## config.mk

```make
export PLATFORM = ihp-sg13g2
export DESIGN_NAME = matrix_result_streamer
export DESIGN_NICKNAME = d
export VERILOG_FILES = /design/src/rtl/matrix_result_streamer_pkg.sv /design/src/rtl/matrix_element_select.sv /design/src/rtl/matrix_result_streamer.sv
export SDC_FILE = /design/constraint.sdc
export NUM_CORES = 1
export LEC_CHECK = 0
export ABC_AREA = 1
export BUFFER_PORTS_ARGS = -buffer_cell sg13g2_buf_2
export CAP_MARGIN = 20
export CORE_ASPECT_RATIO = 0.7
export CORE_MARGIN = 22
export CORE_UTILIZATION = 61
export CTS_BUF_LIST = sg13g2_buf_8
export CTS_CLUSTER_DIAMETER = 120
export DETAILED_ROUTE_END_ITERATION = 12
export PLACE_DENSITY = 0.94
export SLEW_MARGIN = 20
export SYNTH_ARGS = -nofsm -noshare
export SYNTH_HDL_FRONTEND = slang
export SYNTH_SLANG_ARGS = --single-unit
```

## constraint.sdc

```tcl
create_clock -name clock -period 3.45 [get_ports clock]
set_clock_uncertainty 0.15 [all_clocks]
set_input_delay 0.5175 -clock clock [delete_from_list [all_inputs] [get_ports clock]]
set_output_delay 0.5175 -clock clock [all_outputs]
set_load 0.05 [all_outputs]
```

## src/rtl/matrix_result_streamer_pkg.sv

```systemverilog
// Shared constants and types for the matrix result path.
// The multiplication ALU and its loaders reuse the same geometry and state encoding.
package matrix_result_streamer_pkg;

  localparam int MAT_ROWS   = 5;
  localparam int MAT_COLS   = 5;
  localparam int MAT_ELEM_W = 8;
  localparam int MAT_W      = MAT_ROWS * MAT_COLS * MAT_ELEM_W;
  localparam int IDX_W      = 3;
  localparam int NUM_ELEMS  = MAT_ROWS * MAT_COLS;

  typedef enum logic [0:0] {
    ST_IDLE = 1'b0,
    ST_SEND = 1'b1
  } state_t;

  // Bit offset of element (r,c) inside a row-major flattened matrix.
  function automatic int elem_lsb(input int r, input int c, input int cols, input int elem_w);
    return (r * cols * elem_w) + (c * elem_w);
  endfunction

endpackage

```

## src/rtl/matrix_element_select.sv

```systemverilog
// Combinational (row,col) -> element mux over a row-major flattened matrix.
// Out-of-range indices return zero rather than an arbitrary slice.
module matrix_element_select
  import matrix_result_streamer_pkg::*;
#(
  parameter int ROWS   = MAT_ROWS,
  parameter int COLS   = MAT_COLS,
  parameter int ELEM_W = MAT_ELEM_W
) (
  input  logic [ROWS*COLS*ELEM_W-1:0] matrix,
  input  logic [IDX_W-1:0]            row,
  input  logic [IDX_W-1:0]            col,
  output logic [ELEM_W-1:0]           elem
);

  localparam int FLAT_W = ROWS * COLS * ELEM_W;
  localparam int SEL_W  = $clog2(FLAT_W);

  logic [SEL_W-1:0] lsb_s;

  // Pick the addressed element; indices outside the matrix yield zero.
  always_comb begin
    lsb_s = '0;
    elem  = '0;
    if ((int'(row) < ROWS) && (int'(col) < COLS)) begin
      lsb_s = SEL_W'(elem_lsb(int'(row), int'(col), COLS, ELEM_W));
      elem  = matrix[lsb_s +: ELEM_W];
    end else begin
      lsb_s = '0;
      elem  = '0;
    end
  end

endmodule

```

## src/rtl/matrix_result_streamer.sv

```systemverilog
// Captures a finished matrix into a shadow register and streams its elements
// in row-major order over a valid/ready interface. All outputs are registered:
// the next element is selected from the next-cycle shadow and indices, so the
// first element is available the cycle after capture without a bubble.
module matrix_result_streamer
  import matrix_result_streamer_pkg::*;
#(
  parameter int ROWS   = MAT_ROWS,
  parameter int COLS   = MAT_COLS,
  parameter int ELEM_W = MAT_ELEM_W
) (
  input  logic                        clock,
  input  logic                        reset_n,
  input  logic                        start,
  input  logic [ROWS*COLS*ELEM_W-1:0] matrix_flat,
  input  logic                        overflow_in,
  input  logic                        out_ready,
  output logic                        out_valid,
  output logic [ELEM_W-1:0]           out_data,
  output logic [IDX_W-1:0]            out_row,
  output logic [IDX_W-1:0]            out_col,
  output logic                        out_last,
  output logic                        out_overflow,
  output logic                        busy,
  output logic                        finished,
  output logic                        start_ignored
);

  localparam int FLAT_W = ROWS * COLS * ELEM_W;
  localparam logic [IDX_W-1:0] LAST_ROW = IDX_W'(ROWS - 1);
  localparam logic [IDX_W-1:0] LAST_COL = IDX_W'(COLS - 1);

  state_t              state_r;
  logic [IDX_W-1:0]    row_r;
  logic [IDX_W-1:0]    col_r;
  logic [FLAT_W-1:0]   shadow_r;

  state_t              state_nxt_s;
  logic [IDX_W-1:0]    row_nxt_s;
  logic [IDX_W-1:0]    col_nxt_s;
  logic [FLAT_W-1:0]   shadow_nxt_s;
  logic                capture_s;
  logic                hs_s;
  logic                last_hs_s;
  logic                send_nxt_s;
  logic                last_nxt_s;
  logic [ELEM_W-1:0]   elem_s;

  // Next-state, next-index and shadow-load decisions for the coming edge.
  always_comb begin
    capture_s    = (state_r == ST_IDLE) && start;
    hs_s         = (state_r == ST_SEND) && out_valid && out_ready;
    last_hs_s    = hs_s && out_last;
    state_nxt_s  = state_r;
    row_nxt_s    = row_r;
    col_nxt_s    = col_r;
    shadow_nxt_s = shadow_r;
    if (capture_s) begin
      state_nxt_s  = ST_SEND;
      row_nxt_s    = '0;
      col_nxt_s    = '0;
      shadow_nxt_s = matrix_flat;
    end else if (last_hs_s) begin
      state_nxt_s  = ST_IDLE;
      row_nxt_s    = '0;
      col_nxt_s    = '0;
    end else if (hs_s) begin
      if (col_r == LAST_COL) begin
        col_nxt_s = '0;
        row_nxt_s = row_r + IDX_W'(1);
      end else begin
        col_nxt_s = col_r + IDX_W'(1);
        row_nxt_s = row_r;
      end
    end else begin
      state_nxt_s = state_r;
    end
    send_nxt_s = (state_nxt_s == ST_SEND);
    last_nxt_s = send_nxt_s && (row_nxt_s == LAST_ROW) && (col_nxt_s == LAST_COL);
  end

  matrix_element_select #(
    .ROWS   (ROWS),
    .COLS   (COLS),
    .ELEM_W (ELEM_W)
  ) u_select (
    .matrix (shadow_nxt_s),
    .row    (row_nxt_s),
    .col    (col_nxt_s),
    .elem   (elem_s)
  );

  // Streaming FSM: state, indices, shadow capture and all registered outputs.
  always_ff @(posedge clock or negedge reset_n) begin
    if (!reset_n) begin
      state_r       <= ST_IDLE;
      row_r         <= '0;
      col_r         <= '0;
      shadow_r      <= '0;
      out_valid     <= 1'b0;
      out_data      <= '0;
      out_row       <= '0;
      out_col       <= '0;
      out_last      <= 1'b0;
      out_overflow  <= 1'b0;
      busy          <= 1'b0;
      finished      <= 1'b0;
      start_ignored <= 1'b0;
    end else begin
      state_r       <= state_nxt_s;
      row_r         <= row_nxt_s;
      col_r         <= col_nxt_s;
      shadow_r      <= shadow_nxt_s;
      out_valid     <= send_nxt_s;
      busy          <= send_nxt_s;
      out_data      <= send_nxt_s ? elem_s : '0;
      out_row       <= send_nxt_s ? row_nxt_s : '0;
      out_col       <= send_nxt_s ? col_nxt_s : '0;
      out_last      <= last_nxt_s;
      out_overflow  <= capture_s ? overflow_in : out_overflow;
      finished      <= last_hs_s;
      start_ignored <= start && (state_r == ST_SEND);
    end
  end

endmodule

```

==> flow_metrics.tcl, run 1 <==
set metrics [dict create \
    finalHoldViolCount 0 \
    fp.dieW_um 261 \
    syn-cell-area_sq_um 20100 \
    synth_top_cells_by_area "dfrbpq_1 55%, mux2_1 12%, nand2_1 7.6%, nand3_1 4.1%, o21ai_1 3.7%" \
    worst_setup_path_start_kind "primary input" \
    max_cap_viol_count 0 \
    die_y_um 196 \
    netlist_instances 1147 \
    postCtsSetupRepairBufs 0 \
    rows 40 \
    cts_hold_buf 0 \
    first_iter_violations 535 \
    grtUsageTotal_pct 11.6 \
    period_share_pct 83.1 \
    coreArea_sq_um 32700 \
    synth_cell_types 28 \
    taps 0 \
    whs_path_depth 1 \
    slew_viol_final 0 \
    cts_sinks 225 \
    synth_top_area_share_pct 54.8 \
    status "completed" \
    die_area_sq_um 51100 \
    h-tree-depth 3 \
    endpoint_kind "register" \
    rsz0062_at_grt "no" \
    fmax_mhz 349 \
    io_buffers 224 \
    antenna_found_initial 0 \
    finalSetupViolations 0 \
    cts-resized-gates 0 \
    avgSynthCellArea_sq_um 17.5 \
    drv_fanout 0 \
    drc 0 \
    min_period_ps 2870 \
    clockRootBuffer "buf_8" \
    worstMarginPinSlew_ps 500 \
    clk_latency_ps 270 \
    relSlewSlack_pct 80.1 \
    vias 9095 \
    drtAntennaViolNets 0 \
    min_path_type "reg2reg" \
    n_fill_cell 1442 \
    critical_path_class "in2reg" \
    cts-buffers-inserted 38 \
    yosys.cell_count.top_type "dfrbpq_1" \
    grt_max_degree 9 \
    yosys.area.top_type "dfrbpq_1" \
    initial_core_util_pct 61.4 \
    cp.required_ps 3460 \
    yosys_warnings 1 \
    drt-total-wl_mm 46.0 \
    hpwl_mm 37.3 \
    synth-seq-cells 225 \
    reg2reg_depth 21 \
    syn_nets 1352 \
    seq_area_sq_um 11000 \
    ys_seq_area_share_pct 54.8 \
    viasPerCell 6.13 \
    crit_fanout 8 \
    gp_congestion 0.579 \
    overflow 0 \
    clk_path_buf_depth 3 \
    ios 225 \
    final_nets 1685 \
    critical_path_arrival_ps 2880 \
    synthTopCellsByCount "225 x dfrbpq_1, 211 x nand2_1, 131 x mux2_1, 90 x nand3_1, 87 x inv_1" \
    dr.pass1.iters 5 \
    multiInputGateArea_sq_um 7670 \
    tns_ps 0 \
    antennaDiodeCount 0 \
    drive_gt1_share_pct 21.3 \
    grt_pass1_wl_mm 68.7 \
    grt_pass1_vias 9307 \
    cts_tree "built" \
    synthToLayoutAreaGrowth_pct 16.0 \
    post_drt_wl_per_cell_um 31.0 \
    path_clk_slew_ps 30 \
    synthFlopType "dfrbpq_1" \
]
-- critical path, stage by stage --
cell	delay [ps]
buf_2	60
nand2_2	100
nor2b_2	90
nand2_2	80
nor2_2	100
nand3b_1	150
buf_1	190
inv_8	50
nand2_2	60
nand3_1	170
nand3_1	110
nand2_2	210
buf_1	200
buf_1	170
nor2_1	90
nor3_1	50
nor2_1	120
nand2_1	160
nand2_1	70
nand2_1	50
nand2_1	50
nor2_1	40
-- layout by cell type, fill, tap and decap left out, types with 2 or more instances in the layout --
cell type  Yosys  routed
buf_1         27     123
nor2_2        12      12
nor2b_1       17      17
nor2b_2        3       3
inv_8          2       3
mux2_1       131     131
nor2_1        56      56
nand2_2       11      11
xnor2_1        5       5
buf_2         17     234
nand2_1      211     211
inv_4          2       2
nand3_1       90      90
nand2b_1      70      70
dfrbpq_1     225     225
a21oi_1       48      48
o21ai_1       82      82
inv_2          9       9
buf_8         15      42
nor3_1        14      14
inv_1         87      88
a22oi_1        3       3
-- flip-flops by register name (all words and copies together) (netlist names) --
signal / flops
out_row: 3
state_r: 1
shadow_r: 200
out_data: 8
row_r: 3
start_ignored: 1
out_overflow: 1
finished: 1
out_last: 1
out_col: 3
col_r: 3
-- area by class of cell --
type | instances | share of cell area (%)
clock inverters | 2 | 0.101
inverters | 100 | 2.56
repair buffers | 358 | 13.0
multi-input cells | 757 | 32.9
clock buffers | 41 | 4.15
flip-flops and latches | 225 | 47.3
-- worst paths after layout --
kind | slack, ps | endpoint | from
setup reg to reg | 620 | out_data[2]$_DFF_PN0_ | state_r$_DFF_PN0_
min in group asynchronous | 370 | shadow_r[114]$_DFF_PN0_ | reset_n
hold / removal | 170 | shadow_r[7]$_DFF_PN0_ | shadow_r[7]$_DFF_PN0_
max in group asynchronous | 1850 | shadow_r[40]$_DFF_PN0_ | reset_n
hold reg to reg | 170 | shadow_r[7]$_DFF_PN0_ | shadow_r[7]$_DFF_PN0_
setup / recovery | 580 | out_data[2]$_DFF_PN0_ | out_ready
-- routing by layer --
layer   GRT usage, %  vias to the layer above  wire (um)
Metal2          27.9                     4266      23300
Metal1             -                     4582          -
Metal4         0.238                        4       1500
Metal3          19.3                      243      21200
Metal5             0                        -         52
-- stage by stage --
step | utilization [%] | area [sq um] | std cells | hold slack, ps | worst slack [ps]
floorplan | - | 20100 | 1147 | 148 | 1260
global placement | 68.2 | 22300 | 1440 | 155 | 490
detailed placement | 68.2 | 22300 | 1440 | 163 | 398
CTS | 71.2 | 23300 | 1483 | 173 | 684
global route | 71.2 | 23300 | 1483 | 180 | 427
finish | 71.2 | 23300 | 1483 | 169 | 584
-- cell families (layout without fill, tap and decap cells) --
group                     Yosys count  in the layout  share of synthesized area (%)
AOI/OAI and AO/OA                 134            134                           6.10
and+or+nand+nor                   487            487                           19.9
muxes                             131            131                           11.8
DFF                               225            225                           54.8
buffers and inverters             165            501                           7.06
xor gates and xnor gates            5              5                          0.361
Power of run 1 is not shown: default switching activity piles up to over one toggle a cycle in this logic, so the estimate is an artifact.
==> run 2: changes to the inputs <==
CORE_UTILIZATION = 57   (was 61)
PLACE_DENSITY = 0.88   (was 0.94)
clock period = 2.7 ns   (was 3.45 ns; I/O delays follow)
==> run 2 against run 1 <==
Global-route usage decreased by 0.43 points. Non-clock buffer count is 22 higher. Die area rose by 5.6%. Critical path depth did not move. Via count up 0.79%. Sequential share of layout area is 0.81 points lower. Sequential cell count is the same. Critical endpoint unchanged. Highest routed layer unchanged.
==> flow_metrics.tcl, run 2 (synthesis results as in run 1) <==
set metrics [dict create \
    status "completed" \
    largest_reg_flops 200 \
    critical_path_class "reg2reg" \
    finish.utilization_pct 68.3 \
    ios 225 \
    dr.pass1.iters 5 \
    clk_path_buf_depth 3 \
    coreArea_sq_um 34700 \
    cp.required_ps 2700 \
    cts_tree "built" \
    overflow 0 \
    final_cell_mix "244 x buf_2, 224 x dfrbpq_1, 211 x nand2_1, 131 x mux2_1, 120 x buf_1" \
    critical_path_arrival_ps 2520 \
    h-tree-depth 3 \
    finalHoldViolCount 0 \
    min_path_type "in2reg" \
    clk_latency_ps 270 \
    reg.largest.list "shadow_r (200), out_data (8)" \
    slew_viol_final 0 \
    drive_gt1_share_pct 22.8 \
    gp_congestion 0.572 \
    fmax_mhz 397 \
    initial_core_util_pct 57.9 \
    rows 41 \
    die_y_um 201 \
    seq_area_sq_um 11000 \
    first_iter_violations 453 \
    synthToLayoutAreaGrowth_pct 18.0 \
    worst_setup_path_start_kind "register" \
    worstMarginPinSlew_ps 285 \
    grt_pass1_vias 9463 \
    io_buffers 224 \
    regMostFlops "shadow_r" \
    endpoint_kind "register" \
    grt_pass1_wl_mm 69.1 \
    taps 0 \
    period_share_pct 93.2 \
    drtAntennaViolNets 0 \
    path_clk_slew_ps 30 \
    cts_sinks 225 \
    n_fill_cell 1580 \
    post_drt_wl_per_cell_um 31.1 \
    cts-buffers-inserted 38 \
    grt_max_degree 9 \
    relSlewSlack_pct 88.6 \
    final_nets 1707 \
    drc 0 \
    fp.dieW_um 269 \
    drv_fanout 0 \
    drt-total-wl_mm 46.8 \
    finalSetupViolations 0 \
    clockRootBuffer "buf_8" \
    crit_fanout 8 \
    hpwl_mm 37.9 \
    die_area_sq_um 54000 \
    final_common_cell "buf_2" \
    min_period_ps 2520 \
    multiInputGateArea_sq_um 7670 \
    viasPerCell 6.09 \
    antennaDiodeCount 0 \
    antenna_found_initial 0 \
    max_cap_viol_count 0 \
    grtUsageTotal_pct 11.2 \
    vias 9167 \
]
-- run 2: changes by cell type in the layout (fill, tap and decap cells not counted), moves of 2 or more --
cell	delta
buf_1	-3
buf_4	+2
buf_2	+10
buf_8	+13
-- run 2: path summary, 6_finish.rpt --
kind	startpoint	endpoint	slack, ps	cells past startpoint
max	state_r$_DFF_PN0_	out_data[2]$_DFF_PN0_	180	22
max in group asynchronous	reset_n	shadow_r[134]$_DFF_PN0_	1370	5
min in group asynchronous	reset_n	shadow_r[63]$_DFF_PN0_	210	1
min reg2reg	state_r$_DFF_PN0_	start_ignored$_DFF_PN0_	150	2
min	start	start_ignored$_DFF_PN0_	150	3
max reg2reg	state_r$_DFF_PN0_	out_data[2]$_DFF_PN0_	180	22
-- run 2: worst max-delay path: stages, from the launching register on --
cell and delay [ps]:
dfrbpq_2 210, nand2_2 70, buf_1 80, nor2b_2 40, nor2_2 120, nand3b_1 170, buf_2 150, inv_8 30
nand2_2 80, nand3_1 120, nand3_1 170, nand2_2 80, buf_2 120, buf_8 100, buf_2 120, nor2_1 50
nor3_1 100, nor2_1 80, nand2_1 90, nand2_1 90, nand2_1 50, nand2_1 60, nor2_1 60
-- run 2: stage by stage --
step	cells	setup WS [ps]	TNS, ps	hold WS (ps)	area [sq um]
final	1505	183	0	145	23700
after global routing	1505	-19.9	-39.4	118	23700
after CTS	1498	16.4	0	121	23700
after detailed placement	1455	-182	-660	160	22700
after global placement	1454	96.2	0	157	22700
after floorplan	1147	618	0	148	20100
-- run 2: cell type report --
cell class / count / share of cell area [%]
Clock buffer: 41 / 4.08
Clock inverter: 2 / 0.0994
Inverter: 100 / 2.52
Multi-Input combinational cell: 757 / 32.3
Sequential cell: 225 / 46.5
Timing Repair Buffer: 380 / 14.5
-- run 2: layer usage --
layer	wire (um)	part of all wire, %	global-route usage, %
Metal5	12	0.026	0
Metal4	1380	2.9	0.0496
Metal3	21900	47	18.8
Metal2	23600	50	26.8
-- run 2: timing repair --
item | in CTS | in global routing
setup buffers | 0 | 7
endpoints found under the setup margin | 0 | 7
hold buffers | 0 | 0
gates resized for setup | 0 | 4
Power of run 2 is left out for the same reason.
